This run uses the ASAP7 PDK with modified .lib files. The gates' delay, capacitance and power values were changed, so the results differ from those of the original ASAP7. The other PDK files (.lef, .gds, wire RC) are unchanged.

$ cat src/rtl/bist_pkg.sv
// Shared constants for the March C- RAM BIST engine: element indices,
// per-element tables, FSM encoding and data backgrounds.
package bist_pkg;

   localparam int ELEM_W = 3;

   // March C- element indices, in execution order
   localparam logic [ELEM_W-1:0] ELEM_M0 = 3'd0;
   localparam logic [ELEM_W-1:0] ELEM_M1 = 3'd1;
   localparam logic [ELEM_W-1:0] ELEM_M2 = 3'd2;
   localparam logic [ELEM_W-1:0] ELEM_M3 = 3'd3;
   localparam logic [ELEM_W-1:0] ELEM_M4 = 3'd4;
   localparam logic [ELEM_W-1:0] ELEM_M5 = 3'd5;

   // FSM state encoding
   localparam logic [1:0] ST_IDLE  = 2'd0;
   localparam logic [1:0] ST_RUN   = 2'd1;
   localparam logic [1:0] ST_DRAIN = 2'd2;
   localparam logic [1:0] ST_DONE  = 2'd3;

   // Single-bit backgrounds, replicated across the data width by users
   localparam logic BG_ZERO = 1'b0;
   localparam logic BG_ONE  = 1'b1;

   // Per-element tables, bit i describes element Mi (bits 6-7 unused).
   // Direction: 1 = descending addresses (M3, M4).
   localparam logic [7:0] ELEM_DOWN        = 8'b0001_1000;
   // Op count: 1 = two ops per address (read then write), 0 = single op.
   localparam logic [7:0] ELEM_TWO_OPS     = 8'b0001_1110;
   // First op kind: 1 = write (only M0), 0 = read.
   localparam logic [7:0] ELEM_FIRST_WRITE = 8'b0000_0001;
   // Background expected by the element's read (1 for M2, M4).
   localparam logic [7:0] ELEM_READ_BG     = {2'b00, BG_ZERO, BG_ONE, BG_ZERO, BG_ONE, BG_ZERO, BG_ZERO};
   // Background written by the element's write (1 for M1, M3).
   localparam logic [7:0] ELEM_WRITE_BG    = {2'b00, BG_ZERO, BG_ZERO, BG_ONE, BG_ZERO, BG_ONE, BG_ZERO};

endpackage

$ cat src/rtl/bist_response_checker.sv
// Read-response checker: registers what each BIST read should return, compares
// the RAM data one cycle later and holds the first failing address/element.
module bist_response_checker
   import bist_pkg::*;
#(
   parameter int ADDR_WIDTH = 9,
   parameter int DATA_WIDTH = 8
) (
   input  logic                  clk,
   input  logic                  rst,
   input  logic                  clear,
   input  logic                  rd_valid,
   input  logic [DATA_WIDTH-1:0] rd_expected,
   input  logic [ADDR_WIDTH-1:0] rd_addr,
   input  logic [ELEM_W-1:0]     rd_elem,
   input  logic [DATA_WIDTH-1:0] ram_rdata,
   output logic                  fail,
   output logic [ADDR_WIDTH-1:0] fail_addr,
   output logic [ELEM_W-1:0]     fail_elem
);

   logic                  pend_q, pend_d;
   logic [DATA_WIDTH-1:0] exp_q, exp_d;
   logic [ADDR_WIDTH-1:0] addr_q, addr_d;
   logic [ELEM_W-1:0]     elem_q, elem_d;
   logic                  fail_q, fail_d;
   logic [ADDR_WIDTH-1:0] fail_addr_q, fail_addr_d;
   logic [ELEM_W-1:0]     fail_elem_q, fail_elem_d;
   logic                  mismatch;

   // Pipeline the read context and keep only the first mismatch of a run
   always_comb begin
      pend_d      = rd_valid;
      exp_d       = rd_expected;
      addr_d      = rd_addr;
      elem_d      = rd_elem;
      fail_d      = fail_q;
      fail_addr_d = fail_addr_q;
      fail_elem_d = fail_elem_q;
      mismatch    = pend_q && (ram_rdata != exp_q);
      if (clear) begin
         pend_d      = 1'b0;
         fail_d      = 1'b0;
         fail_addr_d = '0;
         fail_elem_d = '0;
      end else if (mismatch && !fail_q) begin
         fail_d      = 1'b1;
         fail_addr_d = addr_q;
         fail_elem_d = elem_q;
      end
   end

   // Register update; reset also drops any compare still in flight
   always_ff @(posedge clk) begin
      if (rst) begin
         pend_q      <= 1'b0;
         exp_q       <= '0;
         addr_q      <= '0;
         elem_q      <= '0;
         fail_q      <= 1'b0;
         fail_addr_q <= '0;
         fail_elem_q <= '0;
      end else begin
         pend_q      <= pend_d;
         exp_q       <= exp_d;
         addr_q      <= addr_d;
         elem_q      <= elem_d;
         fail_q      <= fail_d;
         fail_addr_q <= fail_addr_d;
         fail_elem_q <= fail_elem_d;
      end
   end

   assign fail      = fail_q;
   assign fail_addr = fail_addr_q;
   assign fail_elem = fail_elem_q;

endmodule

$ cat src/rtl/bist_march_generator.sv
// March C- RAM BIST sequencer: steps through the six elements one RAM op per
// cycle, owns the RAM via bist_mode while busy, and reports the first failure.
module bist_march_generator
   import bist_pkg::*;
#(
   parameter int ADDR_WIDTH = 9,
   parameter int DATA_WIDTH = 8
) (
   input  logic                  clk,
   input  logic                  rst,
   input  logic                  start,
   input  logic [DATA_WIDTH-1:0] ram_rdata,
   output logic                  bist_mode,
   output logic [ADDR_WIDTH-1:0] bist_addr,
   output logic [DATA_WIDTH-1:0] bist_wdata,
   output logic                  bist_we,
   output logic                  bist_re,
   output logic                  busy,
   output logic                  done,
   output logic                  fail,
   output logic [ADDR_WIDTH-1:0] fail_addr,
   output logic [ELEM_W-1:0]     fail_elem
);

   localparam logic [ADDR_WIDTH-1:0] ADDR_LAST = {ADDR_WIDTH{1'b1}};
   localparam logic [ADDR_WIDTH-1:0] ADDR_ONE  = ADDR_WIDTH'(1);

   logic [1:0]            state_q, state_d;
   logic [ELEM_W-1:0]     elem_q, elem_d;
   logic [ADDR_WIDTH-1:0] addr_q, addr_d;
   logic                  op_q, op_d;

   logic                  running;
   logic                  is_write;
   logic                  last_op;
   logic                  terminal;
   logic                  elem_down;
   logic [ELEM_W-1:0]     elem_next;
   logic                  start_accept;

   // Decode the op currently presented and whether it closes an address/element
   always_comb begin
      running      = (state_q == ST_RUN);
      elem_down    = ELEM_DOWN[elem_q];
      is_write     = ELEM_FIRST_WRITE[elem_q] | op_q;
      last_op      = ~ELEM_TWO_OPS[elem_q] | op_q;
      terminal     = elem_down ? (addr_q == '0) : (addr_q == ADDR_LAST);
      elem_next    = elem_q + 3'd1;
      start_accept = start && ((state_q == ST_IDLE) || (state_q == ST_DONE));
   end

   // Sequencer: op within address, then address, then element, then drain
   always_comb begin
      state_d = state_q;
      elem_d  = elem_q;
      addr_d  = addr_q;
      op_d    = op_q;
      case (state_q)
         ST_IDLE, ST_DONE: begin
            if (start) begin
               state_d = ST_RUN;
               elem_d  = ELEM_M0;
               addr_d  = '0;
               op_d    = 1'b0;
            end
         end
         ST_RUN: begin
            if (!last_op) begin
               op_d = 1'b1;
            end else begin
               op_d = 1'b0;
               if (!terminal) begin
                  addr_d = elem_down ? (addr_q - ADDR_ONE) : (addr_q + ADDR_ONE);
               end else if (elem_q == ELEM_M5) begin
                  state_d = ST_DRAIN;
               end else begin
                  elem_d = elem_next;
                  addr_d = ELEM_DOWN[elem_next] ? ADDR_LAST : '0;
               end
            end
         end
         ST_DRAIN: state_d = ST_DONE;
         default:  state_d = ST_IDLE;
      endcase
   end

   // State registers with synchronous reset
   always_ff @(posedge clk) begin
      if (rst) begin
         state_q <= ST_IDLE;
         elem_q  <= '0;
         addr_q  <= '0;
         op_q    <= 1'b0;
      end else begin
         state_q <= state_d;
         elem_q  <= elem_d;
         addr_q  <= addr_d;
         op_q    <= op_d;
      end
   end

   // Outputs decode straight from state so reset releases the RAM immediately
   always_comb begin
      bist_mode  = running || (state_q == ST_DRAIN);
      busy       = bist_mode;
      done       = (state_q == ST_DONE);
      bist_we    = running && is_write;
      bist_re    = running && !is_write;
      bist_addr  = running ? addr_q : '0;
      bist_wdata = bist_we ? {DATA_WIDTH{ELEM_WRITE_BG[elem_q]}} : '0;
   end

   bist_response_checker #(
      .ADDR_WIDTH (ADDR_WIDTH),
      .DATA_WIDTH (DATA_WIDTH)
   ) u_checker (
      .clk         (clk),
      .rst         (rst),
      .clear       (start_accept),
      .rd_valid    (bist_re),
      .rd_expected ({DATA_WIDTH{ELEM_READ_BG[elem_q]}}),
      .rd_addr     (addr_q),
      .rd_elem     (elem_q),
      .ram_rdata   (ram_rdata),
      .fail        (fail),
      .fail_addr   (fail_addr),
      .fail_elem   (fail_elem)
   );

endmodule

$ cat config.mk
export PLATFORM = asap7
export DESIGN_NAME = bist_march_generator
export DESIGN_NICKNAME = d
export VERILOG_FILES = /design/src/rtl/bist_pkg.sv /design/src/rtl/bist_response_checker.sv /design/src/rtl/bist_march_generator.sv
export SDC_FILE = /design/constraint.sdc
export NUM_CORES = 1
export LEC_CHECK = 0
export BUFFER_PORTS_ARGS = -buffer_cell BUFx2_ASAP7_75t_R
export CAP_MARGIN = 20
export CORE_ASPECT_RATIO = 1.5
export CORE_MARGIN = 1.5
export CORE_UTILIZATION = 45
export CORNER = WC
export CTS_CLUSTER_DIAMETER = 20
export DETAILED_ROUTE_END_ITERATION = 7
export PLACE_DENSITY = 0.7
export SKIP_CTS_REPAIR_TIMING = 1
export SLEW_MARGIN = 20
export SYNTH_ARGS = -nofsm -noshare
export SYNTH_HDL_FRONTEND = slang
export SYNTH_SLANG_ARGS = --single-unit
export WC_NLDM_LIB_FILES = /design/modified/asap7sc7p5t_AO_RVT_SS_nldm_211120.lib /design/modified/asap7sc7p5t_INVBUF_RVT_SS_nldm_220122.lib /design/modified/asap7sc7p5t_OA_RVT_SS_nldm_211120.lib /design/modified/asap7sc7p5t_SIMPLE_RVT_SS_nldm_211120.lib /design/modified/asap7sc7p5t_SEQ_RVT_SS_nldm_220123.lib
$ cat constraint.sdc
# times in ps, capacitances in fF
create_clock -name clk -period 600 [get_ports clk]
set_input_delay 150 -clock clk [delete_from_list [all_inputs] [get_ports clk]]
set_output_delay 150 -clock clk [all_outputs]
set_load 1 [all_outputs]
$ cat asap7_excerpts/config.mk
# Excerpt of asap7/config.mk
# A value set with ?= is a default, which the design's own settings replace.
export DONT_USE_CELLS          = *x1p*_ASAP7* *xp*_ASAP7*
export DONT_USE_CELLS          += SDF* ICG*
export MIN_ROUTING_LAYER       ?= M2
export MIN_CLK_ROUTING_LAYER   ?= M4
export MAX_ROUTING_LAYER       ?= M7
$ cat asap7_excerpts/tech.lef
# Excerpt of asap7/lef/asap7_tech_1x_201209.lef
LAYER M1
  TYPE ROUTING ;
  DIRECTION VERTICAL ;
  PITCH 0.036 ;
  WIDTH 0.018 ;
END M1
LAYER M2
  TYPE ROUTING ;
  DIRECTION HORIZONTAL ;
  WIDTH 0.018 ;
  PITCH 0.045 0.036 ;
END M2
LAYER M3
  TYPE ROUTING ;
  DIRECTION VERTICAL ;
  PITCH 0.036 ;
  WIDTH 0.018 ;
END M3
LAYER M4
  TYPE ROUTING ;
  DIRECTION HORIZONTAL ;
  PITCH 0.048 ;
  WIDTH 0.024 ;
END M4
LAYER M5
  TYPE ROUTING ;
  DIRECTION VERTICAL ;
  PITCH 0.048 ;
  WIDTH 0.024 ;
END M5
LAYER M6
  TYPE ROUTING ;
  DIRECTION HORIZONTAL ;
  PITCH 0.064 ;
  WIDTH 0.032 ;
END M6
LAYER M7
  TYPE ROUTING ;
  DIRECTION VERTICAL ;
  PITCH 0.064 ;
  WIDTH 0.032 ;
  TYPE ROUTING ;
  DIRECTION VERTICAL ;
END M7
# Excerpt of asap7/lef/asap7sc7p5t_28_R_1x_220121a.lef
SITE asap7sc7p5t
  CLASS CORE ;
  SIZE 0.054 BY 0.270 ;
END asap7sc7p5t
$ cat asap7_excerpts/setRC.tcl
# Excerpt of asap7/setRC.tcl
# Resistance in kohm and capacitance in fF, per um of wire. Final timing uses extracted values instead.
set_layer_rc -layer M2 -resistance 4.62311E-02 -capacitance 1.84542E-01
set_layer_rc -layer M3 -resistance 3.63251E-02 -capacitance 1.53955E-01
set_layer_rc -layer M4 -resistance 2.03083E-02 -capacitance 1.89434E-01
set_layer_rc -layer M5 -resistance 1.93005E-02 -capacitance 1.71593E-01
set_layer_rc -layer M6 -resistance 1.18619E-02 -capacitance 1.76146E-01
set_layer_rc -layer M7 -resistance 1.25311E-02 -capacitance 1.47030E-01
set_wire_rc -signal -resistance 3.23151E-02 -capacitance 1.73323E-01
set_wire_rc -clock -resistance 5.13971E-02 -capacitance 1.44549E-01
$ cat asap7_excerpts/modified/cells.lib
/* Modified .lib (not the original ASAP7 values) */
/* Excerpt of the modified library that the flow read. It holds, for a selection of cell families,
   the type with the most instances after synthesis of run 1. It also covers part of the worst setup
   path after synthesis of run 1. Delay tables are given for some arcs of that path, cut to the rows
   and columns near its slews and loads. Where several tables fit an arc's edges, the slowest sets
   its delay; tables that set no delay on this path are left out. Further tables are examples, with
   their first few index points only. All files have the units and conditions of the first.
   Everything else is left out. */
/* /design/modified/asap7sc7p5t_AO_RVT_SS_nldm_211120.lib (modified) */
library (asap7sc7p5t_AO_RVT_SS_nldm_211120) {
  delay_model : table_lookup;
  capacitive_load_unit (1,ff);
  leakage_power_unit : "1pW";
  time_unit : "1ps";
  voltage_unit : "1V";
  nom_voltage : 0.63;
  lu_table_template (delay_template_7x7_x1) {
    variable_1 : input_net_transition;
    variable_2 : total_output_net_capacitance;
  }
  cell (AO21x1_ASAP7_75t_R) {
    area : 0.08748;
    pin (Y) {
      direction : output;
      function : "(A1 * A2) + (B)";
      timing () {
        related_pin : "B";
        timing_sense : positive_unate;
        timing_type : combinational;
        when : "(!A1 * A2)";
        cell_rise (delay_template_7x7_x1) {
          index_1 ("10, 20, 40");
          index_2 ("0.72, 1.44");
          values ( \
            "21.2668, 26.1451", \
            "24.7536, 29.6275", \
            "30.37, 35.3132" \
          );
        }
      }
    }
    pin (A1) {
      direction : input;
      capacitance : 0.684293;
    }
    pin (A2) {
      direction : input;
      capacitance : 0.702575;
    }
    pin (B) {
      direction : input;
      capacitance : 0.703758;
    }
  }
  cell (AOI221x1_ASAP7_75t_R) {
    area : 0.20412;
    leakage_power () {
      value : 959.38;
    }
    pin (Y) {
      direction : output;
      function : "(!A1 * !B1 * !C) + (!A1 * !B2 * !C) + (!A2 * !B1 * !C) + (!A2 * !B2 * !C)";
    }
    pin (A1) {
      direction : input;
      capacitance : 1.09177;
    }
    pin (A2) {
      direction : input;
      capacitance : 1.03172;
    }
    pin (B1) {
      direction : input;
      capacitance : 1.09344;
    }
    pin (B2) {
      direction : input;
      capacitance : 1.04037;
    }
    pin (C) {
      direction : input;
      capacitance : 1.08611;
    }
  }
}
/* /design/modified/asap7sc7p5t_INVBUF_RVT_SS_nldm_220122.lib (modified) */
library (asap7sc7p5t_INVBUF_RVT_SS_nldm_211120) {
  lu_table_template (delay_template_7x7_x1) {
    variable_1 : input_net_transition;
    variable_2 : total_output_net_capacitance;
  }
  cell (BUFx2_ASAP7_75t_R) {
    area : 0.0729;
    leakage_power () {
      value : 942.95;
    }
    pin (Y) {
      direction : output;
      function : "A";
    }
    pin (A) {
      direction : input;
      capacitance : 0.49637;
    }
  }
  cell (BUFx6f_ASAP7_75t_R) {
    area : 0.1458;
    pin (Y) {
      direction : output;
      function : "A";
      timing () {
        related_pin : "A";
        timing_sense : positive_unate;
        timing_type : combinational;
        cell_fall (delay_template_7x7_x1) {
          index_1 ("10, 20, 40, 80");
          index_2 ("2.88, 5.76, 11.52");
          values ( \
            "31.4031, 35.5174, 42.4412", \
            "35.7222, 39.9187, 46.9192", \
            "44.2541, 48.4793, 55.4431", \
            "56.8177, 61.3605, 68.7399" \
          );
        }
      }
    }
    pin (A) {
      direction : input;
      capacitance : 1.09686;
    }
  }
  cell (INVx1_ASAP7_75t_R) {
    area : 0.04374;
    leakage_power () {
      value : 346.507;
    }
    pin (Y) {
      direction : output;
      function : "!A";
      timing () {
        related_pin : "A";
        timing_sense : negative_unate;
        timing_type : combinational;
        cell_rise (delay_template_7x7_x1) {
          index_1 ("10, 20, 40, 80");
          index_2 ("2.88, 5.76");
          values ( \
            "32.6277, 56.0078", \
            "37.2308, 60.5833", \
            "46.8704, 70.2904", \
            "63.4035, 89.5839" \
          );
        }
      }
    }
    pin (A) {
      direction : input;
      capacitance : 0.515102;
    }
  }
}
/* /design/modified/asap7sc7p5t_OA_RVT_SS_nldm_211120.lib (modified) */
library (asap7sc7p5t_OA_RVT_SS_nldm_211120) {
  lu_table_template (delay_template_7x7_x1) {
    variable_1 : input_net_transition;
    variable_2 : total_output_net_capacitance;
  }
  power_lut_template (power_template_7x7_x1) {
    variable_1 : input_transition_time;
    variable_2 : total_output_net_capacitance;
  }
  cell (OA211x2_ASAP7_75t_R) {
    area : 0.11664;
    leakage_power () {
      value : 1548.86;
    }
    pin (Y) {
      direction : output;
      function : "(A1 * B * C) + (A2 * B * C)";
      internal_power () {
        related_pin : "C";
        when : "(!A1 * A2 * B)";
        rise_power (power_template_7x7_x1) {
          index_1 ("5, 10");
          index_2 ("1.44, 2.88");
          values ( \
            "0.20477, 0.210136", \
            "0.203807, 0.209189" \
          );
        }
      }
    }
    pin (A1) {
      direction : input;
      capacitance : 0.624475;
    }
    pin (A2) {
      direction : input;
      capacitance : 0.664336;
    }
    pin (B) {
      direction : input;
      capacitance : 0.50362;
    }
    pin (C) {
      direction : input;
      capacitance : 0.517715;
    }
  }
  cell (OA31x2_ASAP7_75t_R) {
    area : 0.2187;
    pin (Y) {
      direction : output;
      function : "(A1 * B1) + (A2 * B1) + (A3 * B1)";
      timing () {
        related_pin : "B1";
        timing_sense : positive_unate;
        timing_type : combinational;
        when : "(A1 * !A2 * !A3)";
        cell_fall (delay_template_7x7_x1) {
          index_1 ("20, 40");
          index_2 ("1.44, 2.88");
          values ( \
            "68.5299, 77.7985", \
            "79.9311, 89.1804" \
          );
        }
      }
    }
    pin (A1) {
      direction : input;
      capacitance : 1.13319;
    }
    pin (A2) {
      direction : input;
      capacitance : 1.13906;
    }
    pin (A3) {
      direction : input;
      capacitance : 1.38564;
    }
    pin (B1) {
      direction : input;
      capacitance : 0.643298;
    }
  }
}
/* /design/modified/asap7sc7p5t_SIMPLE_RVT_SS_nldm_211120.lib (modified) */
library (asap7sc7p5t_SIMPLE_RVT_SS_nldm_211120) {
  lu_table_template (delay_template_7x7_x1) {
    variable_1 : input_net_transition;
    variable_2 : total_output_net_capacitance;
  }
  power_lut_template (power_template_7x7_x1) {
    variable_1 : input_transition_time;
    variable_2 : total_output_net_capacitance;
  }
  cell (AND3x1_ASAP7_75t_R) {
    area : 0.08748;
    leakage_power () {
      value : 859.446;
    }
    pin (Y) {
      direction : output;
      function : "(A * B * C)";
      timing () {
        related_pin : "A";
        timing_sense : positive_unate;
        timing_type : combinational;
        cell_rise (delay_template_7x7_x1) {
          index_1 ("5, 10");
          index_2 ("0.72, 1.44, 2.88");
          values ( \
            "40.7774, 48.1954, 61.0645", \
            "42.3166, 49.6909, 62.5968" \
          );
        }
      }
    }
    pin (A) {
      direction : input;
      capacitance : 0.647428;
    }
    pin (B) {
      direction : input;
      capacitance : 0.603137;
    }
    pin (C) {
      direction : input;
      capacitance : 0.602205;
    }
  }
  cell (FAx1_ASAP7_75t_R) {
    area : 0.20412;
    leakage_power () {
      value : 1264.59;
    }
    pin (CON) {
      direction : output;
      function : "(!A * !B) + (!A * !CI) + (!B * !CI)";
      timing () {
        related_pin : "B";
        timing_sense : negative_unate;
        timing_type : combinational;
        when : "(A * !CI)";
        cell_fall (delay_template_7x7_x1) {
          index_1 ("20, 40, 80, 160");
          index_2 ("2.88, 5.76");
          values ( \
            "55.8738, 86.2946", \
            "64.1603, 94.1942", \
            "80.9105, 111.265", \
            "107.939, 144.552" \
          );
        }
      }
    }
    pin (SN) {
      direction : output;
      function : "(A * B * !CI) + (A * !B * CI) + (!A * B * CI) + (!A * !B * !CI)";
    }
    pin (A) {
      direction : input;
      capacitance : 2.1354;
    }
    pin (B) {
      direction : input;
      capacitance : 2.33651;
    }
    pin (CI) {
      direction : input;
      capacitance : 1.77305;
    }
  }
  cell (NAND2x1_ASAP7_75t_R) {
    area : 0.08748;
    leakage_power () {
      value : 520.149;
    }
    pin (Y) {
      direction : output;
      function : "(!A) + (!B)";
      timing () {
        related_pin : "A";
        timing_sense : negative_unate;
        timing_type : combinational;
        cell_rise (delay_template_7x7_x1) {
          index_1 ("5, 10");
          index_2 ("0.72, 1.44");
          values ( \
            "15.5491, 20.4795", \
            "17.257, 22.2298" \
          );
        }
      }
      internal_power () {
        related_pin : "B";
        rise_power (power_template_7x7_x1) {
          index_1 ("5, 10");
          index_2 ("0.72, 1.44");
          values ( \
            "0.161027, 0.166064", \
            "0.154414, 0.160721" \
          );
        }
      }
    }
    pin (A) {
      direction : input;
      capacitance : 1.04514;
    }
    pin (B) {
      direction : input;
      capacitance : 1.04462;
    }
  }
  cell (NOR2x1_ASAP7_75t_R) {
    area : 0.08748;
    leakage_power () {
      value : 1163.18;
    }
    pin (Y) {
      direction : output;
      function : "(!A * !B)";
      timing () {
        related_pin : "A";
        timing_sense : negative_unate;
        timing_type : combinational;
        cell_rise (delay_template_7x7_x1) {
          index_1 ("5, 10");
          index_2 ("0.72, 1.44, 2.88");
          values ( \
            "13.2475, 17.6651, 26.4038", \
            "14.798, 19.2483, 28.023" \
          );
        }
      }
    }
    pin (A) {
      direction : input;
      capacitance : 0.949607;
    }
    pin (B) {
      direction : input;
      capacitance : 0.965211;
    }
  }
  cell (OR2x2_ASAP7_75t_R) {
    area : 0.08748;
    pin (Y) {
      direction : output;
      function : "(A) + (B)";
      timing () {
        related_pin : "A";
        timing_sense : positive_unate;
        timing_type : combinational;
        cell_fall (delay_template_7x7_x1) {
          index_1 ("80, 160");
          index_2 ("1.44, 2.88");
          values ( \
            "48.4567, 53.5619", \
            "58.0551, 63.3935" \
          );
        }
      }
    }
    pin (A) {
      direction : input;
      capacitance : 0.430461;
    }
    pin (B) {
      direction : input;
      capacitance : 0.443007;
    }
  }
  cell (OR4x1_ASAP7_75t_R) {
    area : 0.10206;
    leakage_power () {
      value : 454.498;
    }
    pin (Y) {
      direction : output;
      function : "(A) + (B) + (C) + (D)";
    }
    pin (A) {
      direction : input;
      capacitance : 0.504129;
    }
    pin (B) {
      direction : input;
      capacitance : 0.463991;
    }
    pin (C) {
      direction : input;
      capacitance : 0.460326;
    }
    pin (D) {
      direction : input;
      capacitance : 0.477701;
    }
  }
  cell (XNOR2x2_ASAP7_75t_R) {
    area : 0.16038;
    leakage_power () {
      value : 1377.58;
    }
    pin (Y) {
      direction : output;
      function : "(A * B) + (!A * !B)";
    }
    pin (A) {
      direction : input;
      capacitance : 1.01045;
    }
    pin (B) {
      direction : input;
      capacitance : 0.961846;
    }
  }
  cell (XOR2x2_ASAP7_75t_R) {
    area : 0.16038;
    pin (Y) {
      direction : output;
      function : "(A * !B) + (!A * B)";
      timing () {
        related_pin : "B";
        timing_sense : negative_unate;
        timing_type : combinational;
        when : "A";
        cell_rise (delay_template_7x7_x1) {
          index_1 ("20, 40");
          index_2 ("1.44, 2.88");
          values ( \
            "57.0221, 63.424", \
            "64.1286, 70.5129" \
          );
        }
      }
    }
    pin (A) {
      direction : input;
      capacitance : 0.948926;
    }
    pin (B) {
      direction : input;
      capacitance : 1.00929;
    }
  }
}
/* /design/modified/asap7sc7p5t_SEQ_RVT_SS_nldm_220123.lib (modified) */
library (asap7sc7p5t_SEQ_RVT_SS_nldm_220123) {
  lu_table_template (delay_template_7x7) {
    variable_1 : input_net_transition;
    variable_2 : total_output_net_capacitance;
  }
  power_lut_template (passive_power_template_7x1) {
    variable_1 : input_transition_time;
  }
  cell (DFFHQNx1_ASAP7_75t_R) {
    area : 0.2916;
    leakage_power () {
      value : 1542.64;
    }
    pin (QN) {
      direction : output;
      function : "IQN";
      timing () {
        related_pin : "CLK";
        timing_sense : non_unate;
        timing_type : rising_edge;
        cell_fall (delay_template_7x7) {
          index_1 ("5, 10, 20");
          index_2 ("0.72, 1.44");
          values ( \
            "73.0799, 81.8866", \
            "75.0016, 83.8037", \
            "78.8375, 87.6396" \
          );
        }
      }
    }
    pin (CLK) {
      direction : input;
      capacitance : 0.513634;
      internal_power () {
        when : "(!D * !QN)";
        fall_power (passive_power_template_7x1) {
          index_1 ("5, 10");
          values ( \
            "0.532536, 0.530055" \
          );
        }
      }
    }
    pin (D) {
      direction : input;
      capacitance : 0.603435;
    }
    ff (IQN,IQNN) {
      clocked_on : "CLK";
      next_state : "!D";
    }
  }
}
Results with the modified .lib:
# == Word level (Yosys, flattened, before mapping) ==
# Memories as Yosys holds them, arrays and structs flattened. A register that Yosys moved wholly into a read port is not among the register bits.
# Cells that the tools add are included.
# op_classes
n_addsub,3
muxes,36
n_reduce_logical,18
bitwise,3
eq_ne,12
order_cmp,2
# ops
operator,n
9-bit two-way mux,7
3-bit two-way mux,12
9-bit one-hot mux with 2 select lines,1
9-bit by 1-bit adder with 9-bit output (second input constant),1
9-bit equality test (second input constant),1
9-bit logical NOT,1
9-bit by 1-bit subtractor with 9-bit output (second input constant),1
3-bit by 4-bit < comparator with 1-bit output (second input constant),2
1-bit two-way mux,8
2-bit two-way mux,4
8-bit two-way mux,1
8-bit inequality test,1
4-bit AND reduction,2
2-bit by 1-bit inequality test with 1-bit output (second input constant),3
2-bit one-hot mux with 3 select lines,1
3-bit one-hot mux with 2 select lines,1
1-bit logical AND,5
5-bit AND reduction,1
2-bit equality test (second input constant),2
2-bit inequality test (second input constant),2
2-bit OR reduction,2
3-bit by 1-bit adder with 3-bit output (second input constant),1
3-bit equality test (second input constant),1
3-bit inequality test (second input constant),1
9 further kinds,12
# totals
ff_bits,41
n_memories,6
inputBits,11
out_inout_bits,35
wordCells,90
mem_bits_ro,48
# memory_table
memory,words,word_bits,read_ports,rd_ports_with_merged_regs,wr,line_no,text
(no name shown),8,1,1,1,0,bist_march_generator.sv:121,".rd_expected ({DATA_WIDTH{ELEM_READ_BG[elem_q]}}),"
(no name shown),8,1,1,1,0,bist_march_generator.sv:110,bist_wdata = bist_we ? {DATA_WIDTH{ELEM_WRITE_BG[elem_q]}} : '0;
(no name shown),8,1,1,0,0,bist_march_generator.sv:78,addr_d = ELEM_DOWN[elem_next] ? ADDR_LAST : '0;
(no name shown),8,1,1,1,0,bist_march_generator.sv:46,last_op = ~ELEM_TWO_OPS[elem_q] | op_q;
(no name shown),8,1,1,1,0,bist_march_generator.sv:45,is_write = ELEM_FIRST_WRITE[elem_q] | op_q;
(no name shown),8,1,1,1,0,bist_march_generator.sv:44,elem_down = ELEM_DOWN[elem_q];

# == Longest topological paths before layout ==
# Gate-level depths: netlist of run 1.
# depth
ltp_word,8
depth_mapped,9
depth_no_buf,8

# == By module ==
# From an unflattened synthesis of run 1, not the netlist that was laid out.
# unflattened
hier_cells,351
area_unflattened_um2,46.044
# by_module_without_submodules
mod,instances,area_each_um2,cells_each,seq_area_each_um2
bist_march_generator,1,27.060,232,5.832
bist_response_checker,1,18.983,119,9.914

# == Least setup slack after synthesis of run 1 ==
# OpenSTA, ideal clock, no wires.
# synth_timing
path_type,reg-to-reg
start,register addr_q[1]
end,register addr_q[8]
n_path_buf,1
required_ps,569.0
arrival_time_ps,558.4
setup_ps,31.0
stages_incl_launch_ff,10
slack_ps,10.6
path_cell_list,DFFHQNx1 BUFx6f INVx1 FAx1 OR2x2 OR5x1 OA31x2 XOR2x2 OA211x2 AO21x1
# synth_between
elab_chain_cells,5
word_cells_on_any_way,11
# synth_rtl
item,line_no,text
from (decl),bist_march_generator.sv:30,"logic [ADDR_WIDTH-1:0] addr_q, addr_d;"
from (signal assigned),bist_march_generator.sv:97,addr_q <= addr_d;
9-bit by 1-bit adder with 9-bit output (tied with other cells),bist_march_generator.sv:73,addr_d = elem_down ? (addr_q - ADDR_ONE) : (addr_q + ADDR_ONE);
9-bit two-way mux / 1-bit two-way mux (equally long branches),"bist_march_generator.sv:73, bist_march_generator.sv:47",
9-bit two-way mux,bist_march_generator.sv:72,if (!terminal) begin
9-bit two-way mux,bist_march_generator.sv:68,if (!last_op) begin
9-bit one-hot mux with 2 select lines,bist_march_generator.sv:58,case (state_q)
# Parallel ways exist; a longest one is shown, timed or not. The select of a mux whose other input is x is not followed.
# A chain may end at the register's enable or synchronous reset.

# == Worst setup path in the final report of run 1 ==
# layout_timing
start,register state_q[1]
end,output bist_wdata[3]
# layout_between
elab_chain_cells,3
# layout_rtl
item,line_no,text
from (decl),bist_march_generator.sv:28,"logic [1:0] state_q, state_d;"
from (signal assigned),bist_march_generator.sv:95,state_q <= state_d;
2-bit by 1-bit equality test with 1-bit output,bist_march_generator.sv:43,running = (state_q == ST_RUN);
1-bit logical AND,bist_march_generator.sv:107,bist_we = running && is_write;
8-bit two-way mux,bist_march_generator.sv:110,
to (decl),bist_march_generator.sv:15,"output logic [DATA_WIDTH-1:0] bist_wdata,"
# No other way between the ends.

# == Use of the excerpt's cells after synthesis of run 1 ==
# synth_cells_by_type
lib_cell,n,total_area_um2
DFFHQNx1,46,13.414
INVx1,33,1.443
NAND2x1,28,2.449
BUFx2,26,1.895
NOR2x1,19,1.662
OA211x2,18,2.100
AND3x1,17,1.487
AOI221x1,7,1.429
XNOR2x2,7,1.123
OR4x1,7,0.714
AO21x1,7,0.612
OR2x2,5,0.437
BUFx6f,4,0.583
XOR2x2,3,0.481
OA31x2,2,0.437
FAx1,1,0.204
other types (19),65,7.203
all cells,295,37.675

# == Cell delays on the worst setup path before layout of run 1 ==
# OpenSTA, ideal clock, no wires.
# synth_path_start
path_type,reg-to-reg
launch_clk_at_ps,0.0
# synth_path_arcs
lib_cell,arc,edge_in_out,input_slew_ps,load_cap_fF,arc_delay_ps
DFFHQNx1,CLK->QN,rise->fall,0.0,1.10,75.8
BUFx6f,A->Y,fall->fall,37.7,5.82,47.6
INVx1,A->Y,fall->rise,21.9,2.94,38.6
FAx1,B->CON,rise->fall,58.8,3.08,74.1
OR2x2,A->Y,fall->fall,96.4,0.89,48.5
OR5x1,E->Y,fall->fall,16.2,0.64,67.1
OA31x2,B1->Y,fall->fall,23.4,1.00,67.7
XOR2x2,B->Y,fall->rise,27.6,0.66,56.3
OA211x2,A2->Y,rise->rise,16.2,0.70,55.7
AO21x1,B->Y,rise->rise,31.6,0.60,27.2
# synth_capture
arrival_time_ps,558.4
required_ps,569.0
slack_ps,10.6

Results with the modified .lib:
==> results of run 1 <==
## routing by layer
metal | wire length (µm) | up-vias
M1 | - | 1113
M2 | 260 | 1438
M3 | 422 | 145
M4 | 57 | 32
M5 | 24 | 2
M6 | 0 | 0
M7 | 0 | -
## cells in the mapped netlist (3+ instances only)
library cell | count | area (µm²)
OR3x1 | 6 | 0.525
BUFx6f | 4 | 0.583
BUFx2 | 26 | 1.90
AND3x1 | 17 | 1.49
INVx1 | 33 | 1.44
NOR3x1 | 3 | 0.481
AND2x2 | 11 | 0.962
OA21x2 | 7 | 0.714
NOR2x1 | 19 | 1.66
XOR2x2 | 3 | 0.481
XNOR2x2 | 7 | 1.12
NAND2x1 | 28 | 2.45
AO21x1 | 7 | 0.612
OR5x1 | 4 | 0.467
AND4x1 | 7 | 0.714
DFFHQNx1 | 46 | 13.4
BUFx3 | 3 | 0.262
OR4x1 | 7 | 0.714
AOI21x1 | 4 | 0.467
OA211x2 | 18 | 2.10
AO32x1 | 5 | 0.583
OR2x2 | 5 | 0.437
AOI221x1 | 7 | 1.43
## worst reg2reg max path, stage delays in order (launching register included)
cell	delay, ps
DFFHQNx1	109
BUFx3	50
NAND2x1	17
OR5x2	84
OA22x2	79
OA31x2	79
OA211x2	97
OA21x2	59
## cell families after synthesis
group	share of synthesized area
DFF	0.356
AOI/OAI and AO/OA	0.204
adders and majority gates	0.00890
xor gates and xnor gates	0.0426
buffers and inverters	0.114
and+or+nand+nor	0.275
## placed cells by master (no fill, tap or decap), drive strengths merged, types with 4 or more instances in the layout
cell and n:
NOR2 19, OR3 6, OR2 5, AO21 7, XNOR2 7, AND3 17
AND4 7, AOI21 4, BUF 88, AND2 11, NAND2 28, OA21 7
AO32 5, OA211 18, AOI221 7, DFFHQN 46, INV 36, OR5 5
OR4 7
## stage by stage
stage / hold slack (ps) / setup slack [ps]
final: 109 / 12.3
after global routing: 116 / -0.619
after CTS: 111 / -50.9
after detailed placement: 111 / 28.3
after global placement: 109 / 41.2
after floorplan: 98.7 / 10.6
## cell type report
class | instances | area (µm²)
flip-flops and latches | 46 | 13.4
repair buffers | 83 | 6.91
clock inverters | 3 | 0.773
clock buffers | 5 | 0.510
multi-input cells | 181 | 20.1
inverters | 35 | 1.57
well taps | 82 | 2.39
fillers | 439 | 36.8
## power groups by stage
stage	registers [mW]	clock network (mW)	logic [mW]
2_1_floorplan	0.0913	0	0.0258
3_3_place_gp	0.0923	0	0.0308
3_5_place_dp	0.0923	0	0.0309
4_1_cts	0.0887	0.0459	0.0310
5_1_grt	0.0887	0.0478	0.0365
6_report	0.0885	0.0454	0.0350
## registers in the layout, indices dropped and copies added, names as in the netlist, 2 cells and up, named ones only
signal	cells
addr_q	9
elem_q	3
state_q	2
u_checker.addr_q	9
u_checker.elem_q	3
u_checker.fail_addr	9
u_checker.fail_elem	3
## worst min path at each step
stage | to | slack (ps) | from | cells past startpoint
global route | u_checker.elem_q[1] | 116 | elem_q[1] | 1
finish | u_checker.elem_q[1] | 109 | elem_q[1] | 1
detailed placement | u_checker.elem_q[1] | 111 | elem_q[1] | 1
global placement | u_checker.elem_q[1] | 109 | elem_q[1] | 1
floorplan | u_checker.elem_q[1] | 99 | elem_q[1] | 1
CTS | u_checker.elem_q[1] | 111 | elem_q[1] | 1
==> results.cfg, run 1 <==
[status]
outcome = completed

[placement]
gp_congestion = 0.536
dp_hpwl_um = 597
dp.cells = 417
place.port_buffers = 45
dpl-instance-area_um2 = 43.1

[critical_path]
cp_max_fo = 8
crit_required_ps = 450
r2r_end = addr_q[2]
arrival_ps = 438
rrSetupSlack_ps = 26
crit_path_end = bist_wdata[3]
critPathTopFamily = flip-flops
path_class = reg -> out
crit_chain = BUFx6f, NAND2x2, AOI21x1, AND2x4, BUFx2
worstSetupStartpoint = state_q[1]
max_stage_delay_ps = 119
critical_path_buf_inv_count = 2
worst_r2r_startpoint = addr_q[1]
end_kind = output port
cp.depth = 5
cp-start-kind = register
r2r_cells = 7
slowest_stage = DFFHQNx2

[clocking]
insertion_delay_ps = 110
clk_path_buf_depth = 2
ctsRootBufferMaster = BUFx4
cts.clk_slew.worst_paths_ps = 60
cts_made_buffers = 5
tritoncts = built
htree_levels = 2
cts.sinks = 46

[route]
routed_via_density = 6.28
wl_per_cell_um = 1.76
routed_wl_um = 764
drt-initial-drc-count = 44
ant_nets = 0
drt_pass1_iterations = 4
drc = 0
vias = 2730

[die]
die_w_um = 10.5
io_pins = 46
coreArea_um2 = 82.5
start_util = 0.457
fp-row-count = 41
dieArea_um2 = 149
die_height_um = 14.2

[global_route]
use_m3 = 0.146
busiest_layer = M3
grt_usage = 0.0628
grt_util_m2 = 0.116
grt_pass1_vias = 2531
grt_max_degree = 26
grt_pass1_wl_mm = 1.20
grt.overflow.total = 0
use_m4 = 0.0186

[power_and_ir_drop]
power_frac_comb = 0.207
power.switching_mw = 0.0488
p_clk_frac = 0.269
p_per_area_nw_per_um2 = 3690
p_seq_frac = 0.524
p_int_mw = 0.120
power_mw = 0.169
ir_drop_mv = 1.36
p_leak_nw = 328
switching_share = 0.289

[logic_synthesis]
syn_inst = 295
synthArstFlopShare = 0
synth_area_per_cell_um2 = 0.128
synth_area_um2 = 37.7
ys_ff_latch = 46
synth_cell_type_count = 35
yosysWarningCount = 1
mappedNetlistNets = 307
ys.flop_type = DFFHQNx1
ys_seq_area_frac = 0.356

[timing]
post-route-min-period_ps = 588
finalSetupTns_ps = 0
finalMaxSlewViolations = 0
final-setup-viol-count = 0
relSlewSlack = 0.551
max_freq_ghz = 1.70
fin_worst_skew_ps = 8.02
period_share = 0.979
tightestPinTransition_ps = 144
hold_viol = 0

[worst_hold_path]
hp-class = reg -> reg

[final_layout]
fin_util = 0.554
stdcell_area_um2 = 45.7
n_antenna_cell = 0
syn2layout_area_growth_pct = 21.4
layout.nets = 364
drive_gt1_frac = 0.431
instances_no_fill = 435

[job]
maxCapViolCount = 0
Power figures use the tool's default switching activity.
==> inputs of run 2 (changes only) <==
Settings changed: PLACE_DENSITY 0.7 to 0.67.
Clock period 600 ps to 725 ps, I/O delays scaled along.
Results with the modified .lib:
==> results.cfg, run 2 (synthesis gave the netlist of run 1 again) <==
[status]
outcome = completed

[timing]
finalMaxSlewViolations = 0
final-setup-viol-count = 0
finalSetupTns_ps = 0
fin_worst_skew_ps = 8.11
max_freq_ghz = 1.46
post-route-min-period_ps = 684
setup_slack_ps = 41.2
whs_ps = 103
grt_setup_unrepaired = false
hold_viol = 0
tightestPinTransition_ps = 196
period_share = 0.943
relSlewSlack = 0.387

[final_layout]
n_antenna_cell = 0
fin_util = 0.515
final_cell_mix = 45 x DFFHQNx1, 45 x BUFx2, 33 x INVx1
final-seq-area_um2 = 13.4
layout.nets = 337
drive_gt1_frac = 0.377
syn2layout_area_growth_pct = 12.8
num-fill-cells = 436
multi_input_area_um2 = 20.0

[die]
io_pins = 46
die_w_um = 10.5
coreArea_um2 = 82.5
start_util = 0.457
fp-row-count = 41
die_height_um = 14.2
dieArea_um2 = 149

[global_route]
grt_usage = 0.0598
grt_pass1_wl_mm = 1.15
grt.overflow.total = 0
grt_max_degree = 26
grt_pass1_vias = 2368

[critical_path]
crit_required_ps = 544
critical_path_buf_inv_count = 2
path_class = reg -> out
end_kind = output port
worstSetupStartpoint = state_q[1]
worst_r2r_startpoint = addr_q[1]
slowest_stage = DFFHQNx1
rrSetupSlack_ps = 59
cp_max_fo = 14
crit_chain = NAND2x1, BUFx3, NOR2x1, BUFx2
cp-start-kind = register
arrival_ps = 503
critPathTopFamily = flip-flops
max_stage_delay_ps = 166

[job]
maxCapViolCount = 0

[route]
routed_via_density = 6.35
wl_per_cell_um = 1.74
wl_m2_um = 262
drc = 0
ant_nets = 0
routed_wl_um = 711
drt_pass1_iterations = 4
m4_length_um = 56
vias = 2591
wl_m3_um = 370
drt-initial-drc-count = 55

[clocking]
cts_made_buffers = 5
cts.sinks = 46
cts.clk_slew.worst_paths_ps = 54
clk_path_buf_depth = 2
tritoncts = built
htree_levels = 2
ctsRootBufferMaster = BUFx4
insertion_delay_ps = 108

[power_and_ir_drop]
power_mw = 0.137
p_per_area_nw_per_um2 = 3220
p_leak_nw = 295
ir_drop_mv = 1.16

[worst_hold_path]
holdCritStartpoint = elem_q[1]
hp-class = reg -> reg

[placement]
place.port_buffers = 45
dp_hpwl_um = 562
gp_congestion = 0.518
pre_cts_ws_ps = 68.0
-- run 2: cell types whose count changed in the layout (fill, tap and decap cells not counted), sizes merged --
cell	delta
INV	+1
BUF	-26
CKINVDC	-2
-- run 2: worst register-to-register path: stages, from the launching register on --
cell      delay, ps
DFFHQNx1        144
INVx1            71
FAx1            111
AND3x1           89
NAND2x1          25
OA31x2           61
XOR2x2           57
OA211x2          58
AO21x1           28
-- run 2: cell type report --
cell class / instances / share of cell area
inverter: 35 / 0.0370
clock inverter: 2 / 0.00343
sequential: 46 / 0.316
timing repair buffer: 56 / 0.0998
multi-input combinational: 181 / 0.469
clock buffer: 6 / 0.0182
tap: 82 / 0.0562
-- run 2: per-layer routing --
| metal | up-vias | share of wire | track usage |
|---|---|---|---|
| M7 | - | 0 | 0 |
| M3 | 161 | 0.52 | 0.131 |
| M4 | 34 | 0.079 | 0.0186 |
| M2 | 1337 | 0.37 | 0.123 |
| M5 | 0 | 0.030 | 0.0168 |
| M6 | 0 | 0 | 0 |
| M1 | 1059 | - | - |
-- run 2: worst paths after layout --
check	end	cells past startpoint
max	bist_addr[8]	4
min	u_checker.elem_q[1]	1
max reg2reg	addr_q[8]	8
min reg2reg	u_checker.elem_q[1]	1
-- run 2: stage by stage --
step | cells | area [µm²]
floorplan | 295 | 37.7
global placement | 400 | 41.6
detailed placement | 400 | 41.6
CTS | 408 | 42.5
global route | 408 | 42.5
finish | 408 | 42.5
-- run 2: power by group --
| group | switching [mW] | total, mW | internal (mW) |
|---|---|---|---|
| Clock | 0.0212 | 0.0396 | 0.0183 |
| Combinational | 0.0130 | 0.0231 | 0.00986 |
| Sequential | 0.00233 | 0.0742 | 0.0718 |
| Total | 0.0366 | 0.137 | 0.100 |
